### src/rtl/conv_pkg.sv
// Shared mode encoding and code-range limits for the 4-bit code converter.
package conv_pkg;

  typedef enum logic [1:0] {
    MODE_B2G     = 2'b00,
    MODE_G2B     = 2'b01,
    MODE_BCD2XS3 = 2'b10,
    MODE_XS32BCD = 2'b11
  } mode_e;

  localparam logic [3:0] BCD_MAX    = 4'd9;
  localparam logic [3:0] XS3_MIN    = 4'd3;
  localparam logic [3:0] XS3_MAX    = 4'd12;
  localparam logic [3:0] XS3_OFFSET = 4'd3;
  localparam logic [3:0] ERR_FILL   = 4'b0000;

endpackage

### src/rtl/code_conv_core.sv
// Combinational binary/Gray and BCD/Excess-3 conversion with invalid-code flag.
// Latency 0 (pure logic); no backpressure, result follows inputs.
module code_conv_core
  import conv_pkg::*;
(
  input  logic [1:0] mode,
  input  logic [3:0] code_a,
  output logic [3:0] code_b,
  output logic       err
);

  always_comb begin
    code_b = ERR_FILL;
    err    = 1'b0;
    case (mode_e'(mode))
      MODE_B2G: code_b = code_a ^ (code_a >> 1);
      // Each binary bit is the XOR of all Gray bits at or above it.
      MODE_G2B: code_b = {code_a[3],
                          ^code_a[3:2],
                          ^code_a[3:1],
                          ^code_a[3:0]};
      MODE_BCD2XS3: begin
        if (code_a <= BCD_MAX) code_b = code_a + XS3_OFFSET;
        else                   err    = 1'b1;
      end
      MODE_XS32BCD: begin
        if (code_a >= XS3_MIN && code_a <= XS3_MAX) code_b = code_a - XS3_OFFSET;
        else                                        err    = 1'b1;
      end
      default: begin
        code_b = ERR_FILL;
        err    = 1'b0;
      end
    endcase
  end

endmodule

### src/rtl/code_conv.sv
// Registered 4-bit code converter: one-cycle latency from sampled a*/mode to b*/err/vld.
// No backpressure: a new code is accepted and converted on every clock edge.
module code_conv
  import conv_pkg::*;
(
  input  logic       clk,
  input  logic       rst_n,
  input  logic [1:0] mode,
  input  logic       a1,
  input  logic       a2,
  input  logic       a3,
  input  logic       a4,
  output logic       b1,
  output logic       b2,
  output logic       b3,
  output logic       b4,
  output logic       err,
  output logic       vld
);

  logic [3:0] code_a;
  logic [3:0] next_b;
  logic       next_err;
  logic [3:0] code_b_q;

  assign code_a = {a4, a3, a2, a1};

  code_conv_core u_core (
    .mode   (mode),
    .code_a (code_a),
    .code_b (next_b),
    .err    (next_err)
  );

  // Mode and code are captured on the same edge, so a mode switch never mixes.
  always_ff @(posedge clk) begin
    if (!rst_n) begin
      code_b_q <= 4'b0000;
      err      <= 1'b0;
      vld      <= 1'b0;
    end else begin
      code_b_q <= next_b;
      err      <= next_err;
      vld      <= 1'b1;
    end
  end

  assign {b4, b3, b2, b1} = code_b_q;

endmodule

### config.mk
export PLATFORM = ihp-sg13g2
export DESIGN_NAME = code_conv
export DESIGN_NICKNAME = d
export VERILOG_FILES = /design/src/rtl/conv_pkg.sv /design/src/rtl/code_conv_core.sv /design/src/rtl/code_conv.sv
export SDC_FILE = /design/constraint.sdc
export NUM_CORES = 1
export LEC_CHECK = 0
export BUFFER_PORTS_ARGS = -buffer_cell sg13g2_buf_2
export CAP_MARGIN = 40
export CORE_AREA = 24 24 87 90
export DETAILED_ROUTE_END_ITERATION = 10
export DIE_AREA = 0 0 111 114
export PLACE_DENSITY = 0.56
export SYNTH_ARGS = -nofsm -noshare
export SYNTH_HDL_FRONTEND = slang
export SYNTH_SLANG_ARGS = --single-unit
### constraint.sdc
create_clock -name clk -period 0.9 [get_ports clk]
set_input_delay 0.045 -clock clk [delete_from_list [all_inputs] [get_ports clk]]
set_output_delay 0.045 -clock clk [all_outputs]
set_load 0.01 [all_outputs]
# Word level (Yosys, flattened, before mapping)
# Index checks and enable logic that the tools add are counted.
[totals]
register_bits = 6
input_bits = 8
out_inout_bits = 6
word_cells = 24
[classes]
addsub = 2
n_lt_le_gt_ge = 3
eq_ne = 3
muxes = 7
bitwise = 1
reduce_logical = 5
[ops]
columns = ["cell", "n"]
rows = [
  ["4-bit case mux with 4 select lines", 1],
  ["4-bit <= comparator, second input constant", 2],
  ["4-bit two-way mux", 2],
  ["4-bit by 2-bit adder with 4-bit output, second input constant", 1],
  ["2-bit == test, second input constant", 2],
  ["4-bit by 2-bit greater-or-equal comparator with 1-bit output, second input constant", 1],
  ["4-bit parity", 1],
  ["4-bit by 2-bit subtractor with 4-bit output, second input constant", 1],
  ["4-bit by 3-bit bitwise XOR with 4-bit output", 1],
  ["1-bit two-way mux", 3],
  ["3-bit parity", 1],
  ["2-bit by 1-bit == test with 1-bit output, second input constant", 1],
  ["2-bit logical NOT", 1],
  ["1-bit case mux with 2 select lines", 1],
  ["2-bit parity", 1],
  ["1-bit logical AND", 1],
]

# Longest topological paths before layout
# Gate-level depths: netlist of run 1.
[depth]
depth_word = 4
mapped_depth = 6

# Hierarchy
# Synthesis of run 1 repeated with hierarchy kept, for this count alone.
[hier_totals]
cells_unflattened = 77
area_unflattened_um2 = 956.1
[modules_own_cells]
columns = ["module", "n_inst", "cells_per_inst", "area_per_inst_um2"]
rows = [
  ["code_conv_core", 1, 65, 609.5],
  ["code_conv", 1, 12, 346.6],
]

# Worst setup path after synthesis of run 1
# No wires, ideal clock.
[synth_timing]
kind = "input to register"
start = "input port a1"
end = "register code_b_q[0]"
setup_ns = 0.123
t_arrival_ns = 0.519
path_slack_ns = 0.258
path_stages = 6
path_buffers = 1
cell_sequence = "buf_16 nor2b_2 a21oi_2 a21oi_1 or3_1 a21oi_2"
[synth_via]
elab_chain_cells = 4
elab_cells_between_ends = 11
[synth_lines]
columns = ["element", "line", "text"]
rows = [
  ["start, declared", "code_conv.sv:9", "input logic a1,"],
  ["4-bit by 2-bit greater-or-equal comparator with 1-bit output or 4-bit <= comparator (tied branches)", "code_conv_core.sv:27", "if (code_a >= XS3_MIN && code_a <= XS3_MAX) code_b = code_a - XS3_OFFSET;"],
  ["1-bit logical AND", "code_conv_core.sv:27", ""],
  ["4-bit two-way mux", "code_conv_core.sv:27", ""],
  ["4-bit case mux with 4 select lines *", "code_conv_core.sv:15", "case (mode_e'(mode))"],
  ["end signal, assigned", "code_conv.sv:42", "code_b_q <= next_b;"],
  ["end, declared", "code_conv.sv:24", "logic [3:0] code_b_q;"],
]
# Mark *: on every way between the ends. The rest lies on a longest branch, timed or not.
# A chain may end at the register's enable or synchronous reset.

# Final worst setup path of run 1
[layout_timing]
start = "input port a1"
end = "register code_b_q[2]"
# Same word-level chain as after synthesis.

==> run metrics, run 1 <==
status complete, no violations; Reg clk slew, reported paths 0.04 ns; final setup TNS 0 ns; PostCTS Resize Cnt 0; DIE AREA 12700 um^2; Starting Density 0.281; Final Cycle Share 0.775; Hold Crit Class input port to flip-flop; drt total wl 2.14 mm; Yosys cell types 28; CTS tree built; vias in the first global route 618; Area Growth Syn to Fin 13.8%; Sequential Power Share 0.582; gr ovfl total 0; commonest non-fill, non-tap cell in the layout buf_2; mean number of vias per cell 6.07; routed via count 637; CP arrival 0.73 ns; Max-Cap Viols 0; share of cells above drive strength 1 0.238; Root Buffer Master buf_2; boundary pin count 14; Tot GR Track Use 0.0243; yosys warns 1; Top Layer Used Metal4; DRC 0; IO Port Bufs 13; CTS buffer count 3; initial drt markers 43; routability cong. 0.493; Routed wire per std cell 20.4 um; Setup crit start kind input port; P_int 0.511 mW; Slew HR 0.933; Final Util 0.319; Leak 161 nW; setup violators final 0; Slew Limit Fails 0; Final Hold Fails 0; Antenna Nets Post-Route 0; DRT Pass-1 Iters 4; unrepaired setup endpoints after global routing no; CTS Buffer Depth 2; post-synthesis sequential area ratio 0.276; sw power 0.143 mW; Comb pwr share 0.231; postcts setup bufs 0; minimum clock period 0.698 ns; Tap Count 0; worst vdd ir 1320 uV; #FFs+latches synth 6; DR WL Metal3 1.09 mm; DP HPWL 1.74 mm; power per cell area 539 nW/um^2; hold_ws 0.0329 ns; Cells after Synth 77; initial antenna violation count 0; Metal4 WL 39 um; die width 111 um; first-pass GRT wire length 3.45 mm; largest net degree at the start of global routing 9; Rows 16; Setup CP Type input port to flip-flop; Critical Path RT 0.93 ns; Placeable Area 3800 um^2; final net count 115; Crit Path Max Fanout 8; Syn Area/Cell 13.9 um^2; H-tree depth 1; # hold bufs at CTS 0; most frequent cells in the layout buf_2 (18), buf_1 (10), o21ai_1 (9); Inserted Diodes 0; wl on Metal2 1.02 mm; Sw Share 0.218; Die Ht 114 um; Critical Path End Type flip-flop; Mapped Area 1070 um^2; Max Fclk 1.43 GHz; Clk network pwr share 0.187; Slew @ Worst Pin 0.169 ns; max-fanout violation count 0; CTS sink cnt 6
sequential cells by signal, indices dropped and copies added, names as in the netlist:
name,cells
code_b_q,4
err,1
vld,1
per-stage QoR:
| stage | setup WS (ns) | instance area (um^2) | cells | total power [mW] |
|---|---|---|---|---|
| 6_report | 0.202 | 1210 | 105 | 0.654 |
| 5_1_grt | 0.0882 | 1210 | 105 | 0.690 |
| 4_1_cts | 0.218 | 1210 | 105 | 0.654 |
| 3_5_place_dp | 0.0686 | 1190 | 102 | 0.534 |
| 3_3_place_gp | 0.0819 | 1190 | 102 | 0.533 |
| 2_1_floorplan | 0.258 | 1100 | 82 | 0.495 |
worst max-delay path, cell delays in order:
cell and delay, ns:
buf_2 0.10, buf_1 0.12, nand3_1 0.12, nand2_1 0.07
a22oi_1 0.08, o21ai_1 0.10, and2_1 0.10
final timing paths:
kind,start,to,cells past startpoint
worst max-delay path,a1,code_b_q[2]$_SDFF_PN0_,7
worst min-delay path,rst_n,vld$_DFF_P_,1
layer usage:
layer   global-route usage  vias up
Metal1                   -      328
Metal2              0.0594      298
Metal3              0.0404       11
Metal4                   0        0
Metal5                   0        -
synth_stat cells:
cell type	instances	share of area
buf_16	1	0.043
nand2b_2	1	0.014
a22oi_1	2	0.020
nor4_1	1	0.010
dfrbpq_1	6	0.28
o21ai_1	9	0.077
or2_1	2	0.017
nor2_2	1	0.010
mux2_1	1	0.017
or3_1	1	0.012
nand3_1	5	0.043
a21o_1	1	0.012
nor2b_1	4	0.034
or4_1	1	0.014
nand3b_1	3	0.036
a221oi_1	2	0.027
nand2b_1	4	0.034
nor2b_2	3	0.036
nor3_1	1	0.0085
inv_1	3	0.015
buf_8	3	0.066
a21oi_1	8	0.068
and2_1	1	0.0085
nand2_1	7	0.048
tiehi	1	0.0068
nor2_1	2	0.014
buf_2	1	0.0085
a21oi_2	2	0.027
area by class of cell:
| cell class | instances | area [um^2] |
|---|---|---|
| inverters | 3 | 16.3 |
| flip-flops and latches | 6 | 294 |
| multi-input cells | 62 | 624 |
| clock buffers | 3 | 27.2 |
| fillers | 285 | 2590 |
| tie cells | 6 | 43.5 |
| repair buffers | 25 | 209 |
power groups by stage:
stage	registers (mW)	clock network, mW	logic (mW)
floorplan	0.388	0	0.106
CTS	0.381	0.124	0.150
global route	0.381	0.143	0.166
global placement	0.384	0	0.149
detailed placement	0.384	0	0.149
finish	0.381	0.122	0.151
kinds of logic (layout without fill, tap and decap cells):
family | Yosys count | in the layout | synth area share
other | 1 | 6 | 0.00680
multiplexers | 1 | 1 | 0.0170
AO/OA/AOI/OAI | 24 | 24 | 0.231
buffers and inverters | 8 | 31 | 0.133
flip-flops | 6 | 6 | 0.276
AND/OR/NAND/NOR | 37 | 37 | 0.337
Power figures use the tool's default switching activity.
==> run 2, diff against run 1 <==
Clock period 0.9 ns to 0.8 ns, I/O delays scaled along.
==> run 2 against run 1 <==
Effect of this change:
- power grew 14%
- flip-flop and latch count is the same
- core utilization grew 2.0 points
- worst hold slack lost 0.0094 ns
- sequential share of layout area shrank 1.4 points
- first-iteration DRC count grew 2.3%
- sequential power grew 13%
- combinational power grew 21%
- count of clock-buffer cells in the layout is the same
- wire length shrank 0.70%
- cell count grew 3.8%
- largest cell class unchanged
==> run metrics, run 2 (same netlist as run 1, synthesis figures left out) <==
status complete, no violations; power per cell area 580 nW/um^2; CTS Buffer Depth 2; # fillers 265; max-fanout violation count 0; final net count 119; PostCTS Resize Cnt 0; minimum clock period 0.648 ns; postcts setup bufs 0; largest net degree at the start of global routing 9; Slew @ Worst Pin 0.152 ns; CTS sink cnt 6; boundary pin count 14; H-tree depth 1; gr ovfl total 0; Routed wire per std cell 19.5 um; Reg clk slew, reported paths 0.04 ns; most frequent cells in the layout buf_2 (16), buf_1 (13), o21ai_1 (9); initial drt markers 44; # hold bufs at CTS 0; crit-path leading delay family simple AND/OR/NAND/NOR gates; Max Fclk 1.54 GHz; share of cells above drive strength 1 0.239; first-pass GRT wire length 3.61 mm; Antenna Nets Post-Route 0; Hold Crit Depth 1; crit path buf inv count 2; Rows 16; Leak 162 nW; hold-critical path endpoint vld$_DFF_P_; max reg flops 4; DRT Pass-1 Iters 4; routability cong. 0.498; Root Buffer Master buf_2; Crit Path Max Fanout 7; CTS tree built; Hold Crit Class input port to flip-flop; biggest regs code_b_q: 4 flops, err: 1 flops, vld: 1 flops; worst vdd ir 1020 uV; Tap Count 0; Slew HR 0.939; DRC 0; Area Growth Syn to Fin 20.7%; Final Hold Fails 0; Starting Density 0.281; Placeable Area 3800 um^2; vias in the first global route 646; Worst Hold Launch rst_n; DIE AREA 12700 um^2; IO Port Bufs 13; Final Cycle Share 0.810; unrepaired setup endpoints after global routing no; drt total wl 2.13 mm; final setup TNS 0 ns; slowest stage cell on the critical path buf_2; fin area 1290 um^2; Setup crit start kind input port; dpl cell area 1260 um^2; Inserted Diodes 0; Top reg by flops code_b_q; worst path cell trace buf_2 -> buf_8 -> nand3_1 -> nand2_1 -> a22oi_1 -> o21ai_1 -> and2_1; Critical Path RT 0.83 ns; setup violators final 0; routed via count 618; CTS buffer count 3; Tot GR Track Use 0.0255; Die Ht 114 um; DP HPWL 1.84 mm; Worst path max stage delay 0.11 ns; CP arrival 0.68 ns; Slew Limit Fails 0; Critical Path End Type flip-flop; mean number of vias per cell 5.67; Max-Cap Viols 0; commonest non-fill, non-tap cell in the layout buf_2; Setup CP Type input port to flip-flop; die width 111 um; initial antenna violation count 0
[run 2: power breakdown]
group          switching [mW]  internal [mW]
sequential            0.00244          0.426
combinational          0.0943         0.0886
clock                  0.0619         0.0734
total                   0.159          0.588
[run 2: metrics by stage]
step	hold WS (ns)	power, mW	std cells	util	setup WS [ns]
final	0.0235	0.747	109	0.339	0.152
after global routing	0.0142	0.793	109	0.339	0.0677
after CTS	0.0221	0.752	109	0.339	0.150
after detailed placement	0.175	0.617	106	0.332	0.000459
after global placement	0.176	0.615	106	0.332	0.00709
after floorplan	0.0722	0.556	82	-	0.163
[run 2: worst max path at each step]
| stage | start | to | cells after the start |
|---|---|---|---|
| floorplan | a1 | code_b_q[0]$_SDFF_PN0_ | 6 |
| global placement | a1 | code_b_q[2]$_SDFF_PN0_ | 7 |
| detailed placement | a1 | code_b_q[2]$_SDFF_PN0_ | 7 |
| CTS | a1 | code_b_q[2]$_SDFF_PN0_ | 7 |
| global route | a1 | code_b_q[2]$_SDFF_PN0_ | 7 |
| finish | a2 | code_b_q[2]$_SDFF_PN0_ | 7 |
[run 2: per-layer routing]
metal | routed length [um] | up-vias | track usage
Metal3 | 999 | 16 | 0.0392
Metal1 | - | 333 | -
Metal4 | 81 | 0 | 0
Metal2 | 1050 | 269 | 0.0663
Metal5 | 0 | - | 0
[run 2: area by class of cell]
cell class	instances	area, um^2	share of cell area
clock buffer	3	27.2	0.0211
sequential	6	294	0.228
timing repair buffer	29	283	0.220
inverter	3	16.3	0.0127
tie	6	43.5	0.0338
multi-input combinational	62	624	0.485
==> run 3, diff against run 2 <==
Settings changed: ABC_AREA set to 1, PLACE_DENSITY 0.56 to 0.47.
==> run 3 against run 2 <==
Effect of this change:
- power shrank 7.0%
- via count shrank 33%
- cell count fell by 27%
- critical endpoint is now code_b_q[0]$_SDFF_PN0_
- critical path type unchanged
- worst hold slack improved by 0.10 ns
- count of clock-buffer cells in the layout is the same
==> run metrics, run 3 <==
Final Cycle Share 0.760; mean number of vias per cell 5.16; drt total wl 1.41 mm; CTS Buffer Depth 2; Yosys cell types 20; CP arrival 0.62 ns; Critical Path RT 0.81 ns; Die Ht 114 um; crit-path leading delay family simple AND/OR/NAND/NOR gates; Final Util 0.254; yosys warns 1; #FFs+latches synth 6; Final Hold Fails 0; compound-gate portion of the synthesized area 0.104; H-tree depth 1; Slew @ Worst Pin 0.147 ns; status complete, no violations; Synth top area share 0.382; minimum clock period 0.608 ns; DIE AREA 12700 um^2; main combinational cell family by area after synthesis simple AND/OR/NAND/NOR gates; largest net degree at the start of global routing 6; Max Fclk 1.64 GHz; mux contribution to synthesized area 0; max reg flops 4; DRT Pass-1 Iters 4; Synth area leaders dfrbpq_1 (38%), nand2_2 (9.9%), nand2_1 (7.5%), nor2_1 (5.7%), a21oi_1 (4.7%); PostCTS Resize Cnt 0; Post-synth top cells nand2_1 (8), nand2_2 (7), dfrbpq_1 (6), nor2_1 (6), inv_1 (5); initial drt markers 19; postcts setup bufs 0; gr ovfl total 0; commonest non-fill, non-tap cell in the layout buf_2; Slew HR 0.942; Placeable Area 3800 um^2; Antenna Nets Post-Route 0; area leader, netlist dfrbpq_1; Critical Path End Type flip-flop; unrepaired setup endpoints after global routing no; power per cell area 718 nW/um^2; first-pass GRT wire length 2.37 mm; dpl cell area 924 um^2; Routed wire per std cell 17.6 um; boundary pin count 14; Rows 16; final net count 90; slowest stage cell on the critical path xor2_1; routability cong. 0.499; Hold Crit Depth 4; post-synthesis simple-gate area fraction 0.337; worst vdd ir 925 uV; hold-critical path endpoint code_b_q[0]$_SDFF_PN0_; share of cells above drive strength 1 0.388; CTS buffer count 3; IO Port Bufs 13; post-synthesis sequential area ratio 0.382; Tot GR Track Use 0.0175; Cells after Synth 58; Tap Count 0; DRC 0; CTS tree built; Reg clk slew, reported paths 0.03 ns; # hold bufs at CTS 1; DP HPWL 1.21 mm; CTS sink cnt 6; Setup crit start kind input port; most common cell in the synthesized netlist nand2_1; Area Growth Syn to Fin 25.7%; Top FF cell, synth dfrbpq_1; hold_ws 0.123 ns; Starting Density 0.202; Crit. Startpoint a3; Root Buffer Master buf_2; Inserted Diodes 0; crit path buf inv count 2; Hold Crit Class input port to flip-flop; Worst path max stage delay 0.17 ns; Most common cell on crit path nand2_2; Worst Hold Launch a1; Slew Limit Fails 0; die width 111 um; Syn Area/Cell 13.3 um^2; Leak 178 nW; Mapped Area 769 um^2; worst path cell trace buf_2 -> xor2_1 -> inv_2 -> nand2_2 -> nand2_2 -> nand2_2 -> nand2_2 -> a21oi_1; final setup TNS 0 ns; Max-Cap Viols 0; vias in the first global route 425; Top reg by flops code_b_q; XOR/XNOR share of the synthesized area 0.0755; biggest regs code_b_q: 4 flops, err: 1 flops, vld: 1 flops; fin area 967 um^2; max-fanout violation count 0; routed via count 413; most frequent cells in the layout buf_2 (16), nand2_1 (8), nand2_2 (7); initial antenna violation count 0; Crit Path Max Fanout 4; setup violators final 0; Setup CP Type input port to flip-flop
==> run 3: cell count changes in the layout (fill, tap and decap cells not counted), sizes merged, moves of 4 or more <==
cell / previous run / this run
a21oi: 10 / 4
nor2b: 7 / 2
o21ai: 9 / 2
inv: 3 / 10
nand2b: 5 / 1
buf: 32 / 16
nor2: 3 / 8
nand2: 7 / 15
==> run 3: stage by stage <==
| stage | std cells | worst slack (ns) | total power [mW] |
|---|---|---|---|
| after floorplan | 63 | 0.225 | 0.513 |
| after global placement | 76 | 0.0128 | 0.563 |
| after detailed placement | 76 | 0.0409 | 0.562 |
| after CTS | 80 | 0.184 | 0.701 |
| after global routing | 80 | 0.130 | 0.731 |
| final | 80 | 0.192 | 0.695 |
==> run 3: power breakdown <==
part | total [mW] | switching, mW | internal [mW]
Sequential | 0.430 | 0.00263 | 0.427
Clock | 0.136 | 0.0620 | 0.0734
Combinational | 0.129 | 0.0739 | 0.0552
==> run 3: kinds of logic (layout without fill, tap and decap cells) <==
family	count (synthesis)	in the layout
and+or+nand+nor	29	29
buffers and inverters	10	27
xor gates and xnor gates	4	4
DFF	6	6
other	1	6
AOI/OAI and AO/OA	8	8
==> run 3: worst min-delay path, delay by kind of cell <==
kind | cells | cell delay, ns
buf+inv | 2 | 0.10
compound gates | 1 | 0.05
simple gates | 1 | 0.03
==> run 3: how the worst max path moves through the flow <==
stage / end / cells after the start
2_1_floorplan: code_b_q[0]$_SDFF_PN0_ / 9
3_3_place_gp: code_b_q[0]$_SDFF_PN0_ / 8
3_5_place_dp: code_b_q[0]$_SDFF_PN0_ / 8
4_1_cts: code_b_q[0]$_SDFF_PN0_ / 8
5_1_grt: code_b_q[0]$_SDFF_PN0_ / 6
6_report: code_b_q[0]$_SDFF_PN0_ / 8
==> run 3: layout make-up <==
type                            count  area, um^2
Sequential cell                     6         294
Fill cell                         291        2840
Clock buffer                        3        27.2
Inverter                           10        70.8
Multi-Input combinational cell     41         397
Timing Repair Buffer               14         134
Tie cell                            6        43.5
==> run 3: metal layers <==
layer | wire length, um | vias up | track usage
Metal1 | - | 224 | -
Metal2 | 565 | 182 | 0.0386
Metal3 | 804 | 7 | 0.0321
Metal4 | 39 | 0 | 0
Metal5 | 0 | - | 0
